[config.mk]
export PLATFORM = ihp-sg13g2
export DESIGN_NAME = controlador_interrupciones
export DESIGN_NICKNAME = d
export VERILOG_FILES = /design/src/rtl/controlador_interrupciones.sv
export SDC_FILE = /design/constraint.sdc
export NUM_CORES = 1
export LEC_CHECK = 0
export BUFFER_PORTS_ARGS = -buffer_cell sg13g2_buf_2
export CAP_MARGIN = 15
export CORE_MARGIN = 20
export CORE_UTILIZATION = 45
export CTS_BUF_LIST = sg13g2_buf_4
export DETAILED_ROUTE_END_ITERATION = 10
export PLACE_DENSITY_LB_ADDON = 0.25
export SYNTH_ARGS = -nofsm -noshare
export SYNTH_HDL_FRONTEND = slang
export SYNTH_SLANG_ARGS = --single-unit
[constraint.sdc]
create_clock -name clk -period 2.1 [get_ports clk]
set_input_delay 0.315 -clock clk [delete_from_list [all_inputs] [get_ports clk]]
set_output_delay 0.315 -clock clk [all_outputs]
set_load 0.01 [all_outputs]
[src/rtl/controlador_interrupciones.sv]
// Interrupt controller feeding the 3-bit interrupt input of the single-cycle datapath.
// Seven level request lines are edge-detected and latched as pending.
// Each line has an enable bit in the mask register.
// The highest-priority eligible line (line 0 first) is presented as a one-cycle code.
// No further dispatch happens until the control unit signals the end of the handler.
//
// Ports:
//   clk              system clock, rising edge
//   reset            asynchronous, active-high
//   peticiones       device request lines (bit i -> code i+1)
//   habilitar_global 1 = dispatch allowed (pending bits latch regardless)
//   we_mascara       mask write strobe
//   dato_mascara     new mask value (bit i = 1 enables line i)
//   fin_interrupcion one-cycle pulse at handler return
//   interrupciones   registered code to the datapath, 000 = none
//   en_servicio      1 while a dispatched interrupt has not been ended
//   pendientes       pending register
//   mascara          current mask register
module controlador_interrupciones (
    input  logic       clk,
    input  logic       reset,
    input  logic [6:0] peticiones,
    input  logic       habilitar_global,
    input  logic       we_mascara,
    input  logic [6:0] dato_mascara,
    input  logic       fin_interrupcion,
    output logic [2:0] interrupciones,
    output logic       en_servicio,
    output logic [6:0] pendientes,
    output logic [6:0] mascara
);

    typedef enum logic [1:0] {StReposo, StDespacho, StEnServicio} estado_t;

    estado_t    estado;
    logic [6:0] prev;
    logic [6:0] flancos;
    logic [6:0] elegibles;
    logic [6:0] seleccion;
    logic [6:0] limpiar;
    logic [2:0] codigo;

    always_comb begin
        flancos   = peticiones & ~prev;
        elegibles = pendientes & mascara & {7{habilitar_global}};
        // Isolate the lowest set bit: the line being dispatched.
        seleccion = elegibles & (~elegibles + 7'd1);
        codigo    = 3'd0;
        for (int i = 6; i >= 0; i--) begin
            if (elegibles[i]) begin
                codigo = 3'(i + 1);
            end
        end
        limpiar = (estado == StReposo) ? seleccion : 7'd0;
    end

    always_ff @(posedge clk or posedge reset) begin
        if (reset) begin
            estado         <= StReposo;
            prev           <= 7'd0;
            pendientes     <= 7'd0;
            mascara        <= 7'h7f;
            interrupciones <= 3'd0;
            en_servicio    <= 1'b0;
        end else begin
            prev <= peticiones;
            if (we_mascara) begin
                mascara <= dato_mascara;
            end
            // A fresh edge on the line being cleared wins over the clear.
            pendientes     <= (pendientes & ~limpiar) | flancos;
            interrupciones <= 3'd0;
            case (estado)
                StReposo: begin
                    if (elegibles != 7'd0) begin
                        estado         <= StDespacho;
                        interrupciones <= codigo;
                        en_servicio    <= 1'b1;
                    end
                end
                StDespacho: begin
                    estado <= StEnServicio;
                end
                StEnServicio: begin
                    if (fin_interrupcion) begin
                        estado      <= StReposo;
                        en_servicio <= 1'b0;
                    end
                end
                default: begin
                    estado      <= StReposo;
                    en_servicio <= 1'b0;
                end
            endcase
        end
    end

endmodule

======== Yosys cells after proc, flatten, opt, wreduce, memory -nomap -nowiden ========
Index checks and enable logic that the tools add are counted.
storage, ports and cells
  register bits after elaboration ......... 27
  bits of input ports ..................... 19
  output and inout port bits .............. 18
  logic and storage cells ................. 41
cells by class
  add/sub/neg operators ................... 1
  equality and inequality tests ........... 4
  mux-type cells .......................... 16
  bitwise operators ....................... 10
  reduce and logical (&&, ||, !) cells .... 4
operators with widths
  cell                   number
  $and A7 B7 Y7          5
  $mux W3                9
  $not A7 Y7             3
  $add A7 B1 Y7 const B  1
  $mux W7                1
  $or A7 B7 Y7           1
  $reduce_bool A7 Y1     1
  $pmux W2 S3            1
  $mux W2                2
  $pmux W1 S3            1
  $reduce_and A3 Y1      1
  $eq A2 B1 Y1 const B   1
  $eq A2 B2 Y1 const B   1
  $logic_not A2 Y1       1
  $mux W1                2
  $ne A2 B1 Y1 const B   1
  $ne A2 B2 Y1 const B   1
  $reduce_and A2 Y1      1
  $not A1 Y1             1

======== Longest topological paths before layout ========
Gate-level depths: netlist of run 1.
  depth in word-level cells ............... 11
  mapped depth ............................ 4
  mapped depth without buffers ............ 4

======== Worst setup path before layout of run 1 ========
No wires, ideal clock.
  kind .................................... reg-to-reg
  start point ............................. register pendientes[3]
  end point ............................... register en_servicio
  library setup time ...................... 0.119 ns
  data arrival time ....................... 0.647 ns
  data required time ...................... 1.981 ns
  path slack .............................. 1.334 ns
  stages on the path, launching flop included .. 5
  path buffers ............................ 0
  period minus slack after synthesis ...... 0.766 ns
  path through ............................ dfrbpq_1 nor2b_2 nor4_2 a21oi_2 a21o_1
between the ends
  longest elaborated chain between the ends .. 5
RTL lines
  element                      RTL line  text
  from (decl)                  29        output logic [6:0] pendientes,
  from (signal assigned)       71        pendientes <= (pendientes & ~limpiar) | flancos;
  $and A7 B7 Y7 (2 in series)  45        elegibles = pendientes & mascara & {7{habilitar_global}};
  $reduce_bool A7 Y1           75        if (elegibles != 7'd0) begin
  $ne A2 B1 Y1 (no line)       -
  $reduce_and A3 Y1 (no line)  -
  to (signal assigned)         78        en_servicio <= 1'b1;
  to (signal assigned)         87        en_servicio <= 1'b0;
  to (signal assigned)         92        en_servicio <= 1'b0;
  to (decl)                    28        output logic en_servicio,
Every way passes these cells.
A chain may end at the register's enable or synchronous reset.

==> reports/qor.txt, run 1 <==
number of global-route vias before repair: 946
end point of the critical path: prev[4]$_DFF_PP0_
pre-CTS setup slack: 0.937 ns
first-pass GRT wire length: 5520 microns
post-route clock period utilization: 45.1%
Max Clock Skew: 0.00305 ns
GRT Residual Overflow: 0
antenna cell count: 0
final total negative setup slack: 0 ns
number of warnings reported in the yosys synthesis log: 1
initial antenna violation count: 0
crit path launch: reset
number of nets at the end of the flow: 176
status: complete, no violations
number of different library cells in the post-synthesis netlist: 23
Switching Power: 0.000245 W
maximum number of pins on one net before global-route repair: 9
number of H-tree levels: 2
maximum fanout along the worst path: 8
std cell rows: 17
post-route DRC violation count: 0
via count: 896
First DRT Iteration DRCs: 59
# setup viols final: 0
mean post-synth cell area: 18.8 sq um
Slew Limit Fails: 0
sequential-to-total area share from yosys stat: 63.3%
number of I/O pins: 37
Rel. slew slack: 91.2%
share of cells above drive strength 1: 32.7%
combinational share of power: 17.0%
number of optimization iterations in the first detailed-route pass: 2
CTS sink cnt: 27
Buffers on Ports: 36
Clk pwr share: 15.7%
Critical R2R Capture: pendientes[5]$_DFF_PP0_
area of the core: 0.00435 sq mm
worst flop-to-flop path startpoint: mascara[0]$_DFFE_PP1P_
maximum number of buffers from clock root to sink: 2
Overall Global Routing Usage: 4.24%
Die Width: 108 microns
Mapped Area: 0.00209 sq mm
RD Place Congestion: 0.534
minimum clock period after layout: 0.946 ns
total wirelength of the detailed-routed design: 3560 microns
worst hold-check path type: in -> reg
number of buffers added to fix hold violations after cts: 0
flip-flop and latch count after synthesis: 27
detailed placer's ending HPWL: 2910 microns
Multi-input gate area: 684 sq um
per-cell via count in the routed design: 5.74
Switching Fraction: 20.3%
nature of the critical path startpoint: input pin
clock-pin slew of the registers on the worst-case setup and hold paths: 0.05 ns
worst path required time: 2.12 ns
Register-to-Register Setup Slack: 1.22 ns
post-CTS setup buffers: 0
pins over their fanout limit: 0
detailed-route wire length per cell: 22.8 microns
clock root buffer: sg13g2_buf_4
number of well taps: 0
cell-internal power: 0.000960 W
number of maximum-capacitance violations: 0
cells resized by post-CTS repair: 0
unrepaired setup endpoints after global routing: false
Leakage: 129 nW
sequential cell fraction of total power: 67.3%
VDD IR-drop max: 2740 uV
Mapped Cells: 111
clock tree from TritonCTS: built
total clock buffers created by CTS: 5
Seq. cell area: 0.00132 sq mm
overall die area: 0.0117 sq mm
# fillers: 238
Final Worst Setup Slack: 1.15 ns
PwrDens: 479 mW/mm^2
height of the die: 108 microns
clock latency at the later pin of the worst-skew pair: 0.19 ns
type of the worst setup path: in -> async
maximum clock frequency: 1060 MHz
final hold violations: 0
actual transition at the worst max-transition pin: 0.221 ns
endpoint kind of the worst setup timing path: async pin
signal arrival time at the worst endpoint: 0.96 ns
R2R depth: 4
Post-Synthesis Net Count: 130
Synth-to-Final Area Change: 20.4%
effective utilization at floorplan: 48.1%
DRT antenna net count: 0
[logic make-up (layout without fill, tap and decap cells)]
logic type / count (synthesis) / in the layout / share of synthesized area, %
simple gates: 41 / 41 / 20.0
compound gates: 28 / 28 / 12.8
flops: 27 / 27 / 63.3
buf+inv: 15 / 60 / 3.99
[state kept, by name, summed over array words and instances, names as in the netlist]
name	cells
en_servicio	1
prev	7
estado	2
interrupciones	3
pendientes	7
mascara	7
[power groups by stage]
stage / Sequential, W / Clock, W / Combinational (W)
global placement: 0.000819 / 0 / 0.000203
global route: 0.000820 / 0.000209 / 0.000228
floorplan: 0.000823 / 0 / 0.000114
detailed placement: 0.000820 / 0 / 0.000208
CTS: 0.000813 / 0.000195 / 0.000209
finish: 0.000811 / 0.000189 / 0.000205
[Yosys cell counts]
cell type	n	share of area [%]
sg13g2_a21oi_2	1	0.69
sg13g2_dfrbpq_1	27	63
sg13g2_and3_1	1	0.61
sg13g2_nand2b_2	3	2.1
sg13g2_and2_1	1	0.43
sg13g2_nand2_2	1	0.52
sg13g2_nor2b_1	4	1.7
sg13g2_nor4_2	2	2.1
sg13g2_nand2b_1	6	2.6
sg13g2_nor4_1	2	1.0
sg13g2_nor2b_2	2	1.2
sg13g2_nor2_1	7	2.4
sg13g2_o21ai_1	16	6.9
sg13g2_nor3_1	3	1.3
sg13g2_nor2_2	1	0.52
sg13g2_inv_1	14	3.6
sg13g2_a21o_1	2	1.2
sg13g2_and4_1	1	0.69
sg13g2_nand2_1	4	1.4
sg13g2_a21oi_1	9	3.9
sg13g2_nand3_1	2	0.87
sg13g2_buf_1	1	0.35
sg13g2_or2_1	1	0.43
[layout by cell type, fill, tap and decap left out]
master / count
sg13g2_inv_1: 15
sg13g2_a21oi_2: 1
sg13g2_and2_1: 1
sg13g2_and4_1: 1
sg13g2_or2_1: 1
sg13g2_buf_1: 4
sg13g2_nor2b_2: 2
sg13g2_nand2_1: 4
sg13g2_a21oi_1: 9
sg13g2_nand2b_2: 3
sg13g2_o21ai_1: 16
sg13g2_nand2_2: 1
sg13g2_nor2_1: 7
sg13g2_buf_2: 36
sg13g2_dfrbpq_1: 27
sg13g2_nor2_2: 1
sg13g2_nor4_1: 2
sg13g2_nor4_2: 2
sg13g2_and3_1: 1
sg13g2_nor2b_1: 4
sg13g2_nand3_1: 2
sg13g2_nand2b_1: 6
sg13g2_nor3_1: 3
sg13g2_a21o_1: 2
sg13g2_buf_4: 5
[critical path: stages]
cell	delay, ns
sg13g2_buf_2	0.06
sg13g2_inv_1	0.15
sg13g2_buf_1	0.20
sg13g2_buf_1	0.24
[per-stage QoR]
step           hold slack, ns  cells  area [sq um]  power (W)  utilization, %
2_1_floorplan           0.244    111          2090   0.000938               -
3_3_place_gp            0.251    150          2440    0.00102            56.1
3_5_place_dp            0.254    150          2440    0.00103            56.1
4_1_cts                 0.207    156          2520    0.00122            57.9
5_1_grt                 0.198    156          2520    0.00126            57.9
6_report                0.212    156          2520    0.00120            57.9
[worst min path at each step]
stage	startpoint	endpoint	slack, ns	cells after the start
2_1_floorplan	prev[0]$_DFF_PP0_	pendientes[0]$_DFF_PP0_	0.24	1
3_3_place_gp	prev[1]$_DFF_PP0_	pendientes[1]$_DFF_PP0_	0.25	1
3_5_place_dp	prev[1]$_DFF_PP0_	pendientes[1]$_DFF_PP0_	0.25	1
4_1_cts	peticiones[6]	prev[6]$_DFF_PP0_	0.21	1
5_1_grt	peticiones[5]	prev[5]$_DFF_PP0_	0.20	1
6_report	peticiones[5]	prev[5]$_DFF_PP0_	0.21	1
[layout make-up]
cell class | count | area share, %
multi-input combinational | 69 | 27.2
clock buffer | 5 | 2.88
clock inverter | 1 | 0.216
sequential | 27 | 52.6
timing repair buffer | 40 | 14.1
inverter | 14 | 3.03
[metal layers]
| layer | wire [microns] | vias up | part of all wire [%] | track usage, % |
|---|---|---|---|---|
| Metal5 | 0 | - | 0 | 0 |
| Metal4 | 13 | 0 | 0.37 | 0 |
| Metal3 | 1680 | 2 | 47 | 7.26 |
| Metal2 | 1870 | 413 | 53 | 10.0 |
| Metal1 | - | 481 | - | - |
Power figures use the tool's default switching activity.
==> run 2: changes to the inputs <==
ABC_AREA = 1   (was default)
clock period = 0.9 ns   (was 2.1 ns; I/O delays follow)
==> reports/qor.txt, run 2 <==
status: complete, no violations
number of well taps: 0 (unchanged)
worst path required time: 0.98 ns (-1.14 ns)
Overall Global Routing Usage: 4.69% (+0.45 points)
registers with the most flip-flops: mascara (7), pendientes (7), prev (7)
CTS sink cnt: 27 (unchanged)
number of warnings reported in the yosys synthesis log: 1 (unchanged)
PwrDens: 1180 mW/mm^2 (+150%)
commonest non-fill, non-tap cell in the layout: sg13g2_buf_2
number of optimization iterations in the first detailed-route pass: 4 (+2)
mean post-synth cell area: 17.7 sq um (-6.0%)
most instantiated cells after synthesis: sg13g2_dfrbpq_1 (27), sg13g2_inv_1 (16), sg13g2_nand2_1 (14)
# setup viols final: 0 (unchanged)
initial antenna violation count: 0 (unchanged)
Mapped Area: 0.00202 sq mm (-3.5%)
Top FF cell, synth: sg13g2_dfrbpq_1
Die Width: 107 microns (-1.1%)
Buffers on Ports: 36 (unchanged)
std cell rows: 17 (unchanged)
top library cells by usage in the layout, fill and taps aside: sg13g2_buf_2 (38), sg13g2_dfrbpq_1 (25), sg13g2_inv_1 (17)
number of global-route vias before repair: 899 (-5.0%)
post-route DRC violation count: 0 (unchanged)
pins over their fanout limit: 0 (unchanged)
number of different library cells in the post-synthesis netlist: 15 (-35%)
type of the worst setup path: reg -> reg
post-route clock period utilization: 93.0%
number of I/O pins: 37 (unchanged)
VDD IR-drop max: 8260 uV (+200%)
height of the die: 107 microns (-1.1%)
Layout Cell Area excl Fill: 0.00249 sq mm (-0.87%)
overall die area: 0.0114 sq mm (-2.2%)
most used standard cell by instance count after synthesis: sg13g2_dfrbpq_1
Rel. slew slack: 93.1% (+1.9 points)
area fraction of the dominant cell type after synthesis: 65.6% (+2.3 points)
Synth-to-Final Area Change: 23.7%
minimum clock period after layout: 0.837 ns
clock latency at the later pin of the worst-skew pair: 0.19 ns (about the same)
number of maximum-capacitance violations: 0 (unchanged)
number of H-tree levels: 2 (unchanged)
maximum number of buffers from clock root to sink: 2 (unchanged)
Slew Limit Fails: 0 (unchanged)
number of buffers added to fix hold violations after cts: 0 (unchanged)
via count: 877 (-2.1%)
detailed-route wire length per cell: 22.2 microns (-2.6%)
sequential-to-total area share from yosys stat: 65.6% (+2.3 points)
RD Place Congestion: 0.508 (-4.9%)
total wirelength of the detailed-routed design: 3660 microns (+3.0%)
worst hold-check path type: in -> reg
PnR Total Power: 0.00293 W (+140%)
largest cells by area after synthesis: sg13g2_dfrbpq_1 (66%), sg13g2_o21ai_1 (5.8%), sg13g2_nand2_1 (5.0%)
flip-flop and latch count after synthesis: 27 (unchanged)
maximum clock frequency: 1190 MHz
clock root buffer: sg13g2_buf_4
detailed placer's ending HPWL: 3050 microns (+4.8%)
final hold violations: 0 (unchanged)
endpoint kind of the worst setup timing path: flip-flop
Max Clock Skew: 0.00236 ns (-0.000690 ns)
DRT antenna net count: 0 (unchanged)
clock-pin slew of the registers on the worst-case setup and hold paths: 0.05 ns (about the same)
area of the core: 0.00429 sq mm (-1.4%)
per-cell via count in the routed design: 5.32 (-7.5%)
post-synthesis cell type with the largest combined area: sg13g2_dfrbpq_1
effective utilization at floorplan: 47.1% (-1.0 points)
number of nets at the end of the flow: 185 (+5.1%)
final total negative setup slack: 0 ns (unchanged)
clock tree from TritonCTS: built
antenna cell count: 0 (unchanged)
core utilization of the finished layout: 58.2% (+0.32 points)
nature of the critical path startpoint: flip-flop
Post-Synthesis Net Count: 133 (+2.3%)
signal arrival time at the worst endpoint: 0.91 ns (-0.05 ns)
share of cells above drive strength 1: 32.1% (-0.57 points)
maximum number of pins on one net before global-route repair: 9 (unchanged)
instance area at placement: 0.00238 sq mm (-2.2%)
Leakage: 125 nW (-2.9%)
First DRT Iteration DRCs: 49 (-17%)
actual transition at the worst max-transition pin: 0.172 ns (-0.0486 ns)
first-pass GRT wire length: 5520 microns (unchanged)
maximum fanout along the worst path: 3 (-5)
Mapped Cells: 114 (+2.7%)
GRT Residual Overflow: 0 (unchanged)
total clock buffers created by CTS: 5 (unchanged)
[run 2: cell types whose count changed in the layout (fill, tap and decap cells not counted), moves of 3 or more]
| cell | before | now |
|---|---|---|
| sg13g2_buf_1 | 4 | 8 |
| sg13g2_inv_2 | 0 | 3 |
| sg13g2_nand2_1 | 4 | 14 |
| sg13g2_nand2b_2 | 3 | 0 |
| sg13g2_nand3_1 | 2 | 8 |
| sg13g2_nor2b_1 | 4 | 1 |
| sg13g2_nor3_1 | 3 | 0 |
| sg13g2_o21ai_1 | 16 | 13 |
[run 2: cell type report]
type	count	area, sq um
fillers	242	1790
inverters	19	109
multi-input cells	67	579
clock inverters	1	5.44
clock buffers	5	72.6
repair buffers	46	403
flip-flops and latches	27	1330
[run 2: worst max-delay path: stages (launching register included)]
cell             delay (ns)
sg13g2_dfrbpq_2        0.20
sg13g2_inv_2           0.04
sg13g2_nand3_1         0.08
sg13g2_nand2_2         0.07
sg13g2_nor2_2          0.09
sg13g2_nand2_2         0.08
sg13g2_o21ai_1         0.10
sg13g2_nand2_1         0.06
[run 2: stage by stage]
stage               instances  setup slack [ns]  hold slack, ns
floorplan                 114            0.0922           0.167
global placement          155            0.0690           0.232
detailed placement        155            0.0532           0.232
CTS                       161            0.0449          0.0275
global route              165         -0.000792          0.0169
finish                    165            0.0626          0.0330
[run 2: power breakdown]
group	switching, W	internal, W	total [W]
clock network	0.000233	0.000209	0.000442
logic	0.000309	0.000236	0.000545
registers	0.0000869	0.00186	0.00195
total	0.000629	0.00230	0.00293
[run 2: final timing paths]
path | startpoint | endpoint | slack, ns | cells after the start
worst max-delay path | mascara[1]$_DFFE_PP1P_ | pendientes[4]$_DFF_PP0_ | 0.06 | 7
worst min-delay path | peticiones[4] | prev[4]$_DFF_PP0_ | 0.03 | 1
worst max register to register | mascara[1]$_DFFE_PP1P_ | pendientes[4]$_DFF_PP0_ | 0.06 | 7
worst min register to register | prev[2]$_DFF_PP0_ | pendientes[2]$_DFF_PP0_ | 0.26 | 1
max in group asynchronous | reset | pendientes[4]$_DFF_PP0_ | 0.41 | 3
min in group asynchronous | reset | estado[0]$_DFFE_PP0P_ | 0.28 | 2
[run 2: cells by family after synthesis]
| logic type | share of synthesized area [%] |
|---|---|
| compound gates | 10.5 |
| buf+inv | 5.76 |
| flops | 65.6 |
| simple gates | 18.2 |
[run 2: repair_timing]
item                                    4_1_cts  5_1_grt
hold endpoints to repair                      0        0
setup buffers                                 0        4
resized for setup                             0        2
endpoints found under the setup margin        0        5
[run 2: metal layers]
| layer | track usage [%] | routed length [microns] | vias to the layer above |
|---|---|---|---|
| Metal1 | - | - | 485 |
| Metal2 | 12.8 | 2130 | 382 |
| Metal3 | 6.73 | 1480 | 10 |
| Metal4 | 0 | 48 | 0 |
| Metal5 | 0 | 0 | - |
==> run 3: changes to the inputs <==
BUFFER_PORTS_ARGS = -buffer_cell sg13g2_buf_1   (was -buffer_cell sg13g2_buf_2)
==> reports/qor.txt, run 3 (synthesis gave the netlist of run 2 again) <==
status: complete, no violations
pins over their fanout limit: 0 (unchanged)
Buffers on Ports: 36 (unchanged)
Die Width: 107 microns (unchanged)
Max Clock Skew: 0.00255 ns (+0.000194 ns)
RD Place Congestion: 0.507 (about the same)
effective utilization at floorplan: 47.1% (unchanged)
final hold violations: 0 (unchanged)
post-route DRC violation count: 0 (unchanged)
worst flop-to-flop path startpoint: mascara[1]$_DFFE_PP1P_
total wirelength of the detailed-routed design: 3770 microns (+2.8%)
post-route clock period utilization: 97.5% (+4.4 points)
detailed-route wire length per cell: 22.2 microns (-0.21%)
Final Worst Setup Slack: 0.0225 ns (-0.0400 ns)
number of optimization iterations in the first detailed-route pass: 4 (unchanged)
minimum clock period after layout: 0.877 ns (+0.0400 ns)
Slew Limit Fails: 0 (unchanged)
overall die area: 0.0114 sq mm (unchanged)
pre-CTS setup slack: 0.00718 ns (-0.0460 ns)
cell-internal power: 0.00228 W (-0.99%)
unrepaired setup endpoints after global routing: true
GRT Residual Overflow: 0 (unchanged)
PwrDens: 1180 mW/mm^2 (+0.72%)
height of the die: 107 microns (unchanged)
first-pass GRT wire length: 5690 microns (+3.1%)
Worst Hold End: prev[3]$_DFF_PP0_
number of maximum-capacitance violations: 0 (unchanged)
clock root buffer: sg13g2_buf_4
maximum clock frequency: 1140 MHz (-4.6%)
worst path required time: 0.98 ns (about the same)
DRT antenna net count: 0 (unchanged)
number of cells traversed by the worst hold path: 1 (unchanged)
worst hold-check path type: in -> reg
number of buffers added to fix hold violations after cts: 0 (unchanged)
registers with the most flip-flops: mascara (7), pendientes (7), prev (7)
Register-to-Register Setup Slack: 0.02 ns (-0.04 ns)
type of the worst setup path: reg -> reg
worst hold slack: 0.0309 ns (-0.00216 ns)
Clk pwr share: 15.2% (about the same)
sequential cell fraction of total power: 66.3% (about the same)
Rel. slew slack: 94.2% (+1.0 points)
delay of the slowest cell on the worst path: 0.21 ns (about the same)
detailed placer's ending HPWL: 2980 microns (-2.3%)
maximum fanout along the worst path: 3 (unchanged)
number of global-route vias before repair: 894 (-0.56%)
First DRT Iteration DRCs: 45 (-8.2%)
clock tree from TritonCTS: built
initial antenna violation count: 0 (unchanged)
signal arrival time at the worst endpoint: 0.95 ns (+0.04 ns)
CTS sink cnt: 27 (unchanged)
antenna cell count: 0 (unchanged)
Switching Fraction: 22.2% (+0.77 points)
number of I/O pins: 37 (unchanged)
Layout Cell Area excl Fill: 0.00248 sq mm (-0.73%)
clock-pin slew of the registers on the worst-case setup and hold paths: 0.05 ns (about the same)
Switching Power: 0.000652 W (+3.6%)
combinational share of power: 18.5% (about the same)
Hold Path Origin: peticiones[3]
endpoint kind of the worst setup timing path: flip-flop
Cell Chain, Critical Path: inv_4, nand3_1, nand2_2, nor2_2, nand2_2, o21ai_1, nand2_1
Synth-to-Final Area Change: 22.8%
# fillers: 228 (-5.8%)
commonest non-fill, non-tap cell in the layout: sg13g2_buf_1
via count: 892 (+1.7%)
clock latency at the later pin of the worst-skew pair: 0.19 ns (about the same)
std cell rows: 17 (unchanged)
number of H-tree levels: 2 (unchanged)
maximum number of buffers from clock root to sink: 2 (unchanged)
instance area at placement: 0.00233 sq mm (-2.4%)
maximum number of pins on one net before global-route repair: 9 (unchanged)
total clock buffers created by CTS: 5 (unchanged)
area of the core: 0.00429 sq mm (unchanged)
Critical R2R Capture: pendientes[5]$_DFF_PP0_
actual transition at the worst max-transition pin: 0.147 ns (-0.0254 ns)
number of nets at the end of the flow: 190 (+2.7%)
nature of the critical path startpoint: flip-flop
# setup viols final: 0 (unchanged)
number of well taps: 0 (unchanged)
per-cell via count in the routed design: 5.25 (-1.3%)
VDD IR-drop max: 7560 uV (-8.5%)
share of cells above drive strength 1: 11.8% (-20 points)
Overall Global Routing Usage: 4.80% (+0.11 points)
R2R depth: 7 (unchanged)
Leakage: 126 nW (+0.92%)
master of the slowest instance on the critical path: sg13g2_dfrbpq_2
top library cells by usage in the layout, fill and taps aside: sg13g2_buf_1 (48), sg13g2_dfrbpq_1 (24), sg13g2_inv_1 (17)
Most common cell on crit path: sg13g2_nand2_2
run 3: timing repair:
| item | 4_1_cts | 5_1_grt |
|---|---|---|
| setup buffers | 0 | 8 |
| setup endpoints to repair | 0 | 6 |
| gates resized for setup | 0 | 5 |
run 3: worst max path at each step:
stage	startpoint	end	slack (ns)
global placement	habilitar_global	interrupciones[0]$_DFF_PP0_	0.05
CTS	mascara[1]$_DFFE_PP1P_	pendientes[6]$_DFF_PP0_	0.04
floorplan	reset	en_servicio$_DFFE_PP0P_	0.09
detailed placement	habilitar_global	pendientes[5]$_DFF_PP0_	0.007
global route	mascara[2]$_DFFE_PP1P_	pendientes[5]$_DFF_PP0_	-0.04
finish	mascara[1]$_DFFE_PP1P_	pendientes[5]$_DFF_PP0_	0.02
run 3: layout make-up:
cell class	count	area [sq um]	share of cell area [%]
inverter	19	112	4.54
clock inverter	1	5.44	0.220
sequential	27	1330	53.6
timing repair buffer	51	376	15.2
clock buffer	5	72.6	2.93
multi-input combinational	67	582	23.5
run 3: layer usage:
metal   routed length [microns]  track usage [%]  up-vias
Metal5                        0                0        -
Metal4                      119                0        0
Metal3                     1450             6.50       20
Metal2                     2200             13.7      379
Metal1                        -                -      493
run 3: metrics by stage:
step                util, %  std cells  TNS [ns]  power (W)
floorplan                 -        114         0    0.00225
global placement       54.3        156         0    0.00246
detailed placement     54.3        156         0    0.00248
CTS                    56.1        162         0    0.00293
global route           57.8        170   -0.0601    0.00307
finish                 57.8        170         0    0.00293
run 3: power by group through the flow:
stage	clock network (W)	registers, W	logic [W]
final	0.000445	0.00195	0.000543
after global routing	0.000499	0.00196	0.000610
after CTS	0.000458	0.00194	0.000531
after detailed placement	0	0.00196	0.000523
after global placement	0	0.00195	0.000505
after floorplan	0	0.00197	0.000279
run 3: worst max-delay path, delay by kind of cell (launching register included):
kind,cells,cell delay [ns]
AOI/OAI and AO/OA,1,0.12
DFF,1,0.21
and+or+nand+nor,5,0.40
buffers and inverters,1,0.03
